==> src/rtl/fifo_pkg.sv <==
// Shared sizing helpers for the pulse-drained FIFO.
// Pointer and count widths both carry one extra wrap bit above the address.
package fifo_pkg;

  function automatic int ptr_w(input int depth);
    return $clog2(depth) + 1;
  endfunction

  localparam int FIFO_DEF_DEPTH = 8;

  typedef logic [ptr_w(FIFO_DEF_DEPTH)-1:0] ptr_t;
  typedef logic [ptr_w(FIFO_DEF_DEPTH)-1:0] cnt_t;

endpackage

==> src/rtl/fifo_mem.sv <==
// DEPTH x DATA_W simple dual-port storage: synchronous write, combinational read.
// Contents are never reset; the pointer logic decides what is valid.
module fifo_mem #(
  parameter int DATA_W = 8,
  parameter int DEPTH  = 8
) (
  input  logic                     clk_i,
  input  logic                     we_i,
  input  logic [$clog2(DEPTH)-1:0] waddr_i,
  input  logic [DATA_W-1:0]        wdata_i,
  input  logic [$clog2(DEPTH)-1:0] raddr_i,
  output logic [DATA_W-1:0]        rdata_o
);

  logic [DATA_W-1:0] mem_q [DEPTH];

  always_ff @(posedge clk_i) begin
    if (we_i) mem_q[waddr_i] <= wdata_i;
  end

  assign rdata_o = mem_q[raddr_i];

endmodule

==> src/rtl/pulse_fifo.sv <==
// FIFO drained by single-cycle pop pulses; popped word appears registered one cycle later.
// hold_o flags near-empty so the upstream pulse generator stops requesting.
module pulse_fifo
  import fifo_pkg::*;
#(
  parameter int DATA_W    = 8,
  parameter int DEPTH     = 8,
  parameter int LOW_WATER = 1
) (
  input  logic                   clk_i,
  input  logic                   rst_i,
  input  logic                   wr_valid_i,
  input  logic [DATA_W-1:0]      wr_data_i,
  output logic                   wr_ready_o,
  input  logic                   pop_pulse_i,
  output logic                   rd_valid_o,
  output logic [DATA_W-1:0]      rd_data_o,
  output logic [$clog2(DEPTH):0] count_o,
  output logic                   empty_o,
  output logic                   full_o,
  output logic                   hold_o,
  output logic                   underflow_o
);

  localparam int PW = ptr_w(DEPTH);
  localparam int AW = PW - 1;

  logic [PW-1:0]     wr_ptr_q, wr_ptr_d, rd_ptr_q, rd_ptr_d, count_q, count_d;
  logic              empty_q, empty_d, full_q, full_d, hold_q, hold_d;
  logic              rd_valid_q, rd_valid_d, underflow_q, underflow_d;
  logic [DATA_W-1:0] rd_data_q, rd_data_d, mem_rdata;
  logic              push, pop;

  fifo_mem #(.DATA_W(DATA_W), .DEPTH(DEPTH)) u_mem (
    .clk_i   (clk_i),
    .we_i    (push),
    .waddr_i (wr_ptr_q[AW-1:0]),
    .wdata_i (wr_data_i),
    .raddr_i (rd_ptr_q[AW-1:0]),
    .rdata_o (mem_rdata)
  );

  // Pop qualifies on the registered empty flag, so an empty-cycle push never falls through.
  always_comb begin
    push        = wr_valid_i && !full_q;
    pop         = pop_pulse_i && !empty_q;
    wr_ptr_d    = wr_ptr_q + PW'(push);
    rd_ptr_d    = rd_ptr_q + PW'(pop);
    count_d     = wr_ptr_d - rd_ptr_d;
    empty_d     = (wr_ptr_d == rd_ptr_d);
    full_d      = (wr_ptr_d[PW-1] != rd_ptr_d[PW-1]) &&
                  (wr_ptr_d[AW-1:0] == rd_ptr_d[AW-1:0]);
    hold_d      = (count_d <= PW'(LOW_WATER));
    rd_valid_d  = pop;
    rd_data_d   = pop ? mem_rdata : rd_data_q;
    underflow_d = underflow_q || (pop_pulse_i && empty_q);
  end

  always_ff @(posedge clk_i) begin
    if (rst_i) begin
      wr_ptr_q    <= '0;
      rd_ptr_q    <= '0;
      count_q     <= '0;
      empty_q     <= 1'b1;
      full_q      <= 1'b0;
      hold_q      <= 1'b1;
      rd_valid_q  <= 1'b0;
      rd_data_q   <= '0;
      underflow_q <= 1'b0;
    end else begin
      wr_ptr_q    <= wr_ptr_d;
      rd_ptr_q    <= rd_ptr_d;
      count_q     <= count_d;
      empty_q     <= empty_d;
      full_q      <= full_d;
      hold_q      <= hold_d;
      rd_valid_q  <= rd_valid_d;
      rd_data_q   <= rd_data_d;
      underflow_q <= underflow_d;
    end
  end

  assign wr_ready_o  = !full_q;
  assign rd_valid_o  = rd_valid_q;
  assign rd_data_o   = rd_data_q;
  assign count_o     = count_q;
  assign empty_o     = empty_q;
  assign full_o      = full_q;
  assign hold_o      = hold_q;
  assign underflow_o = underflow_q;

endmodule

==> config.mk <==
export PLATFORM = asap7
export DESIGN_NAME = pulse_fifo
export DESIGN_NICKNAME = d
export VERILOG_FILES = /design/src/rtl/fifo_pkg.sv /design/src/rtl/fifo_mem.sv /design/src/rtl/pulse_fifo.sv
export SDC_FILE = /design/constraint.sdc
export NUM_CORES = 1
export LEC_CHECK = 0
export BUFFER_PORTS_ARGS = -buffer_cell BUFx2_ASAP7_75t_R
export CAP_MARGIN = 20
export CORE_ASPECT_RATIO = 0.9
export CORE_MARGIN = 1
export CORE_UTILIZATION = 52
export CORNER = TC
export CTS_CLUSTER_DIAMETER = 8
export DETAILED_ROUTE_END_ITERATION = 10
export GPL_TIMING_DRIVEN = 0
export PLACE_DENSITY = 0.82
export SYNTH_ARGS = -nofsm -noshare
export SYNTH_HDL_FRONTEND = slang
export SYNTH_SLANG_ARGS = --single-unit
==> constraint.sdc <==
# times in ps, capacitances in fF
create_clock -name clk_i -period 1120 [get_ports clk_i]
set_input_delay 112 -clock clk_i [delete_from_list [all_inputs] [get_ports clk_i]]
set_output_delay 112 -clock clk_i [all_outputs]
set_load 5 [all_outputs]
==> results.md, run 1 <==
* Sequential cell area fraction in the yosys report at 42.5%
* Clock Power Share at 17.8%
* Post-synth top flop: DFFHQNx1
* Hold Path Class: register to register
* Post-Syn Area at 61.1 um2
* CP startpoint: rd_ptr_q[0]$_SDFF_PP0_
* Net load switching power at between 0.08 and 0.09 mW
* Number of global-route vias before repair at around 3,700
* Fillcell total at between 500 and 600
* Top post-synthesis cells by area: DFFHQNx1 42%, NAND2x1 8.4%, OA211x2 7.6%
* Fin. Hold Viols at 0
* Wire per inst at 1.91 um
* RSZ-0062 raised after global routing: no
* Half-perimeter wire length after placement at 820 um
* Slew HR at 75.9%
* Total gr overflow at 0
* Core area at 114 um2
* Post-layout min period at 395 ps
* Flop2flop setup slack at a little over 700 ps
* Combinational power share at 31.3%
* Synth Instances at 473
* CTS buffer count at 9
* Drc violations at 0
* # rows at 37
* Drt first pass iters at 4
* M3 routed WL at 513 um
* Reg power frac at 50.8%
* Int Pwr at 0.193 mW
* Top cell type by total area after synthesis: DFFHQNx1
* Global-route wire length before repair at around 1.8 mm
* Total power at 0.275 mW
* Setup CP Type: register to register
* CP endpoint: hold_o$_SDFF_PP1_
* Yosys cell types at 29
* MaxCap Viol Count at 0
* Hold_buf cts at 0
* Worst-margin pin slew at 77.3 ps
* Number of top-level pins at 30
* Post-synth ARST share at 0%
* PortBufs at 28
* Most frequent cells after synthesis: 89 x DFFHQNx1, 60 x INVx1, 59 x NAND2x1, 52 x AO21x1, 43 x NOR2x1
* Fmax at 2530 MHz
* Worst-path maximum fanout at 10
* Routed Antenna Nets at 0
* Final GP Congestion at 0.617
* Vias at between 4,000 and 5,000
* Most frequent cell after synthesis: DFFHQNx1
* Clk pin slew, worst setup/hold paths at 25 ps
* Tot GR Track Use at ~8.7%
* Post-CTS Resized at 0
* Post-Syn Nets at 487
* Die ar. at 165 um2
* Syn. warnings at 1
* Reg2reg start: rd_ptr_q[0]$_SDFF_PP0_
* Reg-to-Reg End: hold_o$_SDFF_PP1_
* Worst endpoint required time at 1173 ps
* Routed length on M2 at 426 um
* Initial Util at 53.7%
* Setup bufs post-CTS at 0
* Max VDD drop at 1.14 mV
* Flops & latches, synth at 89
* CTS max path bufs at 2
* Die Span Y at 12.3 um
* Final WL at 1.13 mm
* M4 routed WL at 168 um
* Setup crit end kind: register
* Worst R2R Path Depth at 8
* H-tree depth at 3
* Pin count of the biggest net entering global routing at 13
* Diodes inserted at 0
* Via/cell ratio at 6.88
* Final Max Tran Viols at 0
* CTS tree: built
* Worst Hold Path Cells at 2
* Share of cells above drive strength 1 at 32.6%
* PwrDens at 4120 nW/um2
* Final setup viols at 0
* # nets final at roughly 530
* CTS Root Buffer Type: BUFx4
* Final period utilization at 35.2%
* Clk sinks at 89
* Clock Skews at 3.96 ps
* Iter 0 DRT Violations at 90
* Sw Share at 29.7%
* Crit path DAT at 448 ps
* CP startpoint kind: register
* Die X at around 13 um
* LEAKAGE at between 60 and 70 nW
* Layout area overhead at 9.16%
* Top cell type's share of synthesized area at between 40% and 50%
* Worst-Skew Late Latency at 65 ps
* DR top layer: M5
* Syn avg cell area at ~0.13 um2
* Setup tns final at 0 ps
* Status: complete, no violations
layout by cell type (no fill, tap or decap), types with 20 or more instances in the layout:
cell,Yosys,layout
OA21x2,23,23
INVx1,60,60
NAND2x1,59,59
AO21x1,52,52
DFFHQNx1,89,89
OR3x1,20,20
NOR2x1,43,43
OA211x2,40,40
BUFx2,21,54
flip-flops by register name (all words and copies together) (netlist names), 4 cells and up:
signal / flops
u_mem.mem_q: 64
rd_data_o: 8
count_o: 4
rd_ptr_q: 4
wr_ptr_q: 4
power by group through the flow:
stage | logic (mW) | registers [mW] | clock network [mW]
6_report | 0.0860 | 0.140 | 0.0490
4_1_cts | 0.0860 | 0.140 | 0.0497
5_1_grt | 0.0899 | 0.141 | 0.0524
2_1_floorplan | 0.0738 | 0.142 | 0
3_5_place_dp | 0.0856 | 0.144 | 0
3_3_place_gp | 0.0847 | 0.143 | 0
per-layer routing:
layer  vias up  GRT usage, %
M7           -             0
M6           0             0
M5           0          1.81
M4          24          3.59
M3         292          16.0
M2        2111          21.3
M1        1631             -
how the worst min path moves through the flow:
| stage | start | endpoint | slack (ps) |
|---|---|---|---|
| 2_1_floorplan | u_mem.mem_q[7][0]$_DFFE_PP_ | u_mem.mem_q[7][0]$_DFFE_PP_ | 63 |
| 3_3_place_gp | u_mem.mem_q[7][6]$_DFFE_PP_ | u_mem.mem_q[7][6]$_DFFE_PP_ | 65 |
| 3_5_place_dp | u_mem.mem_q[1][3]$_DFFE_PP_ | u_mem.mem_q[1][3]$_DFFE_PP_ | 65 |
| 4_1_cts | u_mem.mem_q[7][4]$_DFFE_PP_ | u_mem.mem_q[7][4]$_DFFE_PP_ | 65 |
| 5_1_grt | u_mem.mem_q[3][4]$_DFFE_PP_ | u_mem.mem_q[3][4]$_DFFE_PP_ | 66 |
| 6_report | u_mem.mem_q[7][4]$_DFFE_PP_ | u_mem.mem_q[7][4]$_DFFE_PP_ | 65 |
per-stage QoR:
| stage | cell area (um2) | util [%] | setup slack, ps | instances | hold slack, ps |
|---|---|---|---|---|---|
| after floorplan | 61.1 | - | 711 | 473 | 63.3 |
| after global placement | 65.3 | 57.4 | 677 | 575 | 64.6 |
| after detailed placement | 65.3 | 57.4 | 672 | 575 | 64.9 |
| after CTS | 66.7 | 58.6 | 727 | 590 | 64.9 |
| after global routing | 66.7 | 58.6 | 716 | 590 | 66.2 |
| final | 66.7 | 58.6 | 725 | 590 | 65.1 |
cell type report:
cell class                 instances  area, um2  area share, %
multi-input combinational        291       29.3           43.9
sequential                        89       26.0           38.9
buffer                            32       3.19           4.79
inverter                          61       2.71           4.06
tap                               74       2.16           3.23
timing repair buffer              28       2.04           3.06
clock buffer                      15       1.40           2.10
logic make-up (layout without fill, tap and decap cells):
group,count (synthesis),in the layout,synth area share (%)
buffers and inverters,93,136,9.66
flip-flops,89,89,42.5
adder cells (fa/ha/maj),2,2,0.668
AO/OA/AOI/OAI,123,123,21.9
XOR/XNOR,8,8,2.10
AND/OR/NAND/NOR,158,158,23.2
critical path, cell delays in order (launching register included):
cell and delay, ps:
DFFHQNx1 77, BUFx2 52, XNOR2x2 50, NAND2x1 20, FAx1 20, INVx1 17, FAx1 68, AND5x1 52
AO211x2 26
No activity file was read; power rests on OpenSTA's default activity.
==> run 2: changes to the inputs <==
--- a/config.mk
+++ b/config.mk
@@ -14,7 +14,7 @@
 export CTS_CLUSTER_DIAMETER = 8
 export DETAILED_ROUTE_END_ITERATION = 10
 export GPL_TIMING_DRIVEN = 0
-export PLACE_DENSITY = 0.82
+export PLACE_DENSITY = 0.85
 export SYNTH_ARGS = -nofsm -noshare
 export SYNTH_HDL_FRONTEND = slang
 export SYNTH_SLANG_ARGS = --single-unit
==> constraint.sdc (replaced) <==
# times in ps, capacitances in fF
create_clock -name clk_i -period 330 [get_ports clk_i]
set_input_delay 33 -clock clk_i [delete_from_list [all_inputs] [get_ports clk_i]]
set_output_delay 33 -clock clk_i [all_outputs]
set_load 5 [all_outputs]
==> results.md, run 2 (synthesis gave the netlist of run 1 again) <==
* H-tree depth at 3
* Fmax at 2940 MHz
* # rows at 37
* Pre-CTS setup slack at -65.0 ps
* CP startpoint kind: register
* Status: finished, violations left
* Placed Instance Area at between 60 and 70 um2
* Tot GR Track Use at under 10%
* Reg power frac at a little under half
* Wire per inst at 1.89 um
* Final GP Congestion at 0.616
* Fin. Hold Viols at 0
* Worst R2R Path Depth at 10
* Worst endpoint required time at 382 ps
* CTS max path bufs at 2
* Worst-path cell with the longest stage delay: DFFHQNx2
* Die Span Y at 12.3 um
* Worst path buffer plus inverter count at 3
* Vias at between 4,000 and 5,000
* Final setup viols at 1
* Most used cell, CP: FAx1
* Total gr overflow at 0
* Flop2flop setup slack at -10 ps
* Net load switching power at 0.290 mW
* PortBufs at 28
* Worst hold start: wr_data_i[1]
* Number of top-level pins at 30
* Slew HR at approximately three quarters
* Largest Register: u_mem.mem_q
* Clock Skews at 4.79 ps
* Clock Power Share at roughly a fifth
* Max VDD drop at 3.77 mV
* Max FFs per register at 64
* Final period utilization at 103%
* Sw Share at 29.3%
* CTS buffer count at 9
* Crit path DAT at 392 ps
* Setup crit end kind: register
* Iter 0 DRT Violations at 72
* Design Area, Final at 69.4 um2
* Failing checks: negative setup slack
* Routed Antenna Nets at 0
* Via/cell ratio at 6.86
* Combinational power share at 31.6%
* Clk sinks at 89
* Max incr delay on CP at 63 ps
* RSZ-0062 raised after global routing: yes
* Die X at 13.4 um
* Worst-path maximum fanout at 2
* CTS Root Buffer Type: BUFx4
* CTS tree: built
* Final Max Tran Viols at 0
* Die ar. at 165 um2
* Post-layout min period at 340 ps
* Reg-to-Reg End: hold_o$_SDFF_PP1_
* # nets final at ~550
* Diodes inserted at 0
* Commonest cells after routing, fill and taps aside: 87 x DFFHQNx1, 59 x INVx1, 57 x NAND2x1
* CP top delay family: adder cells
* Drt first pass iters at 4
* Cell breakdown of the critical path: AND2x4, BUFx6f, XNOR2x2, NAND2x2, FAx1, INVx1, FAx1, BUFx3, AND3x1, AO211x2
* Pin count of the biggest net entering global routing at 14
* Setup slack after layout at -9.73 ps
* Worst Hold Path Cells at 2
* Hold Path Class: input port to register
* Layout area overhead at 13.5%
* Setup CP Type: register to register
* Half-perimeter wire length after placement at 823 um
* Total power at 0.988 mW
* LEAKAGE at 65.1 nW
* Initial Util at 53.7%
* Drc violations at 0
* Global-route wire length before repair at 1.80 mm
* Int Pwr at approximately 0.70 mW
* Worst-Skew Late Latency at 66 ps
* Number of global-route vias before repair at 3,714
* MaxCap Viol Count at 0
* WHS Endpoint: u_mem.mem_q[0][1]$_DFFE_PP_
* Final WL at ~1.2 mm
* Clk pin slew, worst setup/hold paths at 26 ps
* Commonest non-fill, non-tap cell in the layout: DFFHQNx1
* PwrDens at 14,200 nW/um2
* Share of cells above drive strength 1 at 36.2%
* Reg2reg start: full_o$_SDFF_PP0_
* Worst-margin pin slew at 81.4 ps
* Core area at 114 um2
-- run 2: changes by cell type in the layout (fill, tap and decap cells not counted), sizes merged --
cell and delta:
BUF +20
-- run 2: what timing repair did --
item | in CTS | in global routing
hold endpoints to repair | 11 | 0
resized for setup | 14 | 0
hold buffers | 3 | 0
gates cloned | 0 | 0
pin swaps | 9 | 2
setup buffers | 14 | 3
endpoints found under the setup margin | 3 | 2
-- run 2: how the worst max path moves through the flow --
stage                      startpoint                 to  slack (ps)  depth (start not counted)
2_1_floorplan       full_o$_SDFF_PP0_  hold_o$_SDFF_PP1_         -43                          9
3_3_place_gp   rd_ptr_q[0]$_SDFF_PP0_  hold_o$_SDFF_PP1_         -55                          8
3_5_place_dp   rd_ptr_q[0]$_SDFF_PP0_  hold_o$_SDFF_PP1_         -65                          8
4_1_cts        rd_ptr_q[0]$_SDFF_PP0_  hold_o$_SDFF_PP1_          -9                          9
5_1_grt        wr_ptr_q[0]$_SDFF_PP0_  hold_o$_SDFF_PP1_         -20                         10
6_report            full_o$_SDFF_PP0_  hold_o$_SDFF_PP1_         -10                         10
-- run 2: power groups by stage --
stage          registers, mW  logic, mW  clock network (mW)
4_1_cts                0.474      0.309               0.203
2_1_floorplan          0.484      0.250                   0
3_3_place_gp           0.487      0.287                   0
3_5_place_dp           0.488      0.291                   0
5_1_grt                0.477      0.326               0.211
6_report               0.473      0.313               0.202
-- run 2: worst register-to-register path, stage by stage (launching register included) --
cell and delay [ps]:
DFFHQNx2 63, AND2x4 25, BUFx6f 17, XNOR2x2 38, NAND2x2 14, FAx1 19, INVx1 18, FAx1 51
BUFx3 28, AND3x1 26, AO211x2 28
-- run 2: per-stage QoR --
stage / hold WS [ps] / std cells / util [%] / TNS [ps]
6_report: 2.03 / 610 / 61.0 / -9.73
5_1_grt: 0.780 / 610 / 61.0 / -21.8
4_1_cts: 1.76 / 607 / 60.7 / -9.26
3_5_place_dp: 64.6 / 575 / 57.4 / -89.3
3_3_place_gp: 64.0 / 575 / 57.4 / -63.8
2_1_floorplan: 41.2 / 473 / - / -42.9
-- run 2: layer usage --
metal | share of wire, % | track usage (%) | wire length, um | vias to the layer above
M1 | - | - | - | 1670
M2 | 37 | 20.6 | 423 | 2218
M3 | 47 | 17.0 | 545 | 271
M4 | 14 | 2.91 | 157 | 28
M5 | 2.2 | 2.45 | 25 | 0
M6 | 0 | 0 | 0 | 0
M7 | 0 | 0 | 0 | -
-- run 2: area by class of cell --
type                            instances  area, um2
Buffer                                 31       3.35
Clock buffer                           16       1.87
Fill cell                             537       44.4
Inverter                               61       2.73
Multi-Input combinational cell        291       29.6
Sequential cell                        89       26.0
Tap cell                               74       2.16
Timing Repair Buffer                   48       3.75
==> run 3: changes to the inputs <==
--- a/config.mk
+++ b/config.mk
@@ -11,6 +11,7 @@
 export CORE_MARGIN = 1
 export CORE_UTILIZATION = 52
 export CORNER = TC
+export CTS_BUF_LIST = BUFx2_ASAP7_75t_R BUFx4_ASAP7_75t_R BUFx8_ASAP7_75t_R
 export CTS_CLUSTER_DIAMETER = 8
 export DETAILED_ROUTE_END_ITERATION = 10
 export GPL_TIMING_DRIVEN = 0
==> results.md, run 3 (synthesis gave the netlist of run 1 again) <==
* Status: finished, violations left
* Failing checks: negative setup slack
* Final WL at 1.15 mm
* Worst-Skew Late Latency at about 65 ps
* Vias at 4,159
* Number of global-route vias before repair at 3,726
* Fmax at 2930 MHz
* Total gr overflow at 0
* Most used cell, CP: FAx1
* Routed Antenna Nets at 0
* MaxCap Viol Count at 0
* Final Max Tran Viols at 0
* Setup tns final at -11.1 ps
* Commonest non-fill, non-tap cell in the layout: DFFHQNx1
* Wire per inst at roughly 1.9 um
* # nets final at 545
* Initial Util at 53.7%
* Number of top-level pins at 30
* Slew HR at 73.0%
* Iter 0 DRT Violations at 86
* Worst-path cell with the longest stage delay: DFFHQNx1
* LEAKAGE at 65.0 nW
* Routed length on M2 at about 420 um
* Placed Instance Area at 65.4 um2
* Clk pin slew, worst setup/hold paths at 25 ps
* Global-route wire length before repair at 1.80 mm
* Setup CP Type: register to register
* Largest Register: u_mem.mem_q
* CTS Root Buffer Type: BUFx4
* Via/cell ratio at 6.82
* H-tree depth at 3
* Die ar. at 165 um2
* RSZ-0062 raised after global routing: yes
* Worst-path maximum fanout at 10
* # rows at 37
* Final period utilization at 103%
* Diodes inserted at 0
* CP startpoint kind: register
* Worst path buffer plus inverter count at 3
* Max incr delay on CP at between 50 and 60 ps
* PwrDens at 14,200 nW/um2
* Crit path DAT at 396 ps
* CTS tree: built
* Layout area overhead at 13.4%
* Clk sinks at slightly below 90
* Worst endpoint required time at 385 ps
* Fin. Hold Viols at 0
* Cell breakdown of the critical path: AND2x4, BUFx6f, XNOR2x2, NAND2x2, FAx1, INVx1, FAx1, BUFx3, AND3x1, AO211x2
* CTS buffer count at 9
* Setup crit end kind: register
* Design Area, Final at 69.3 um2
* Tot GR Track Use at around 9%
* M4 routed WL at between 150 and 200 um
* Die X at 13.4 um
* Hold Path Class: input port to register
* M3 routed WL at 547 um
* CP top delay family: adder cells
* Flop2flop setup slack at -11 ps
* Pin count of the biggest net entering global routing at 14
* CTS max path bufs at 2
* Drt first pass iters at 4
* Half-perimeter wire length after placement at 823 um
* Max VDD drop at 3.78 mV
* Setup slack after layout at -11.1 ps
* Max FFs per register at 64
* Worst-margin pin slew at 86.4 ps
* Clock Skews at 4.61 ps
* Die Span Y at 12.3 um
* Drc violations at 0
* Core area at 114 um2
* Post-layout min period at 341 ps
* Share of cells above drive strength 1 at 36.2%
* PortBufs at 28
* Commonest cells after routing, fill and taps aside: 87 x DFFHQNx1, 59 x INVx1, 57 x NAND2x1
* Final setup viols at 1
* Final GP Congestion at 0.616
run 3: changes by cell type in the layout (fill, tap and decap cells not counted), sizes merged:
cell | previous run | this run
BUF | 95 | 93
INV | 61 | 63
run 3: final cells by class:
class                   count  area [um2]
clock buffers              14        1.69
inverters                  61        2.73
clock inverters             2       0.117
fillers                   530        44.5
plain buffers              31        3.35
multi-input cells         291        29.6
flip-flops and latches     89        26.0
repair buffers             48        3.75
well taps                  74        2.16
run 3: worst paths after layout:
| path | cells after the start | startpoint | end |
|---|---|---|---|
| max reg2reg | 10 | empty_o$_SDFF_PP1_ | hold_o$_SDFF_PP1_ |
| min | 2 | wr_data_i[1] | u_mem.mem_q[4][1]$_DFFE_PP_ |
| min reg2reg | 2 | u_mem.mem_q[3][2]$_DFFE_PP_ | u_mem.mem_q[3][2]$_DFFE_PP_ |
| max | 10 | empty_o$_SDFF_PP1_ | hold_o$_SDFF_PP1_ |
run 3: report_power, final:
part	internal (mW)	switching [mW]
Sequential	0.429	0.0442
Clock	0.0939	0.102
Combinational	0.171	0.142
run 3: through the flow:
stage          hold slack [ps]  cells  worst slack [ps]  util [%]  power, mW
6_report                  2.19    610             -11.1      60.9      0.982
5_1_grt                  0.866    610             -19.4      60.9       1.01
4_1_cts                  0.131    606             -9.44      60.6      0.979
3_5_place_dp              64.6    575             -65.0      57.4      0.779
3_3_place_gp              64.0    575             -54.7      57.4      0.774
2_1_floorplan             41.2    473             -42.9         -      0.734
run 3: what timing repair did:
action | in CTS | in global routing
resized for setup | 14 | 0
hold endpoints to repair | 10 | 2
setup buffers | 14 | 3
setup endpoints to repair | 3 | 2
hold buffers | 2 | 1
pin swaps | 9 | 2
run 3: metal layers:
metal	global-route usage [%]	vias up	part of all wire, %
M1	-	1670	-
M2	20.5	2212	36
M3	16.9	249	47
M4	3.03	26	14
M5	2.57	2	2.3
M6	0	0	0
M7	0	-	0
run 3: worst register-to-register path: stages (launching register included):
cell	delay, ps
DFFHQNx1	59
AND2x4	24
BUFx6f	19
XNOR2x2	41
NAND2x2	17
FAx1	19
INVx1	19
FAx1	53
BUFx3	28
AND3x1	26
AO211x2	27
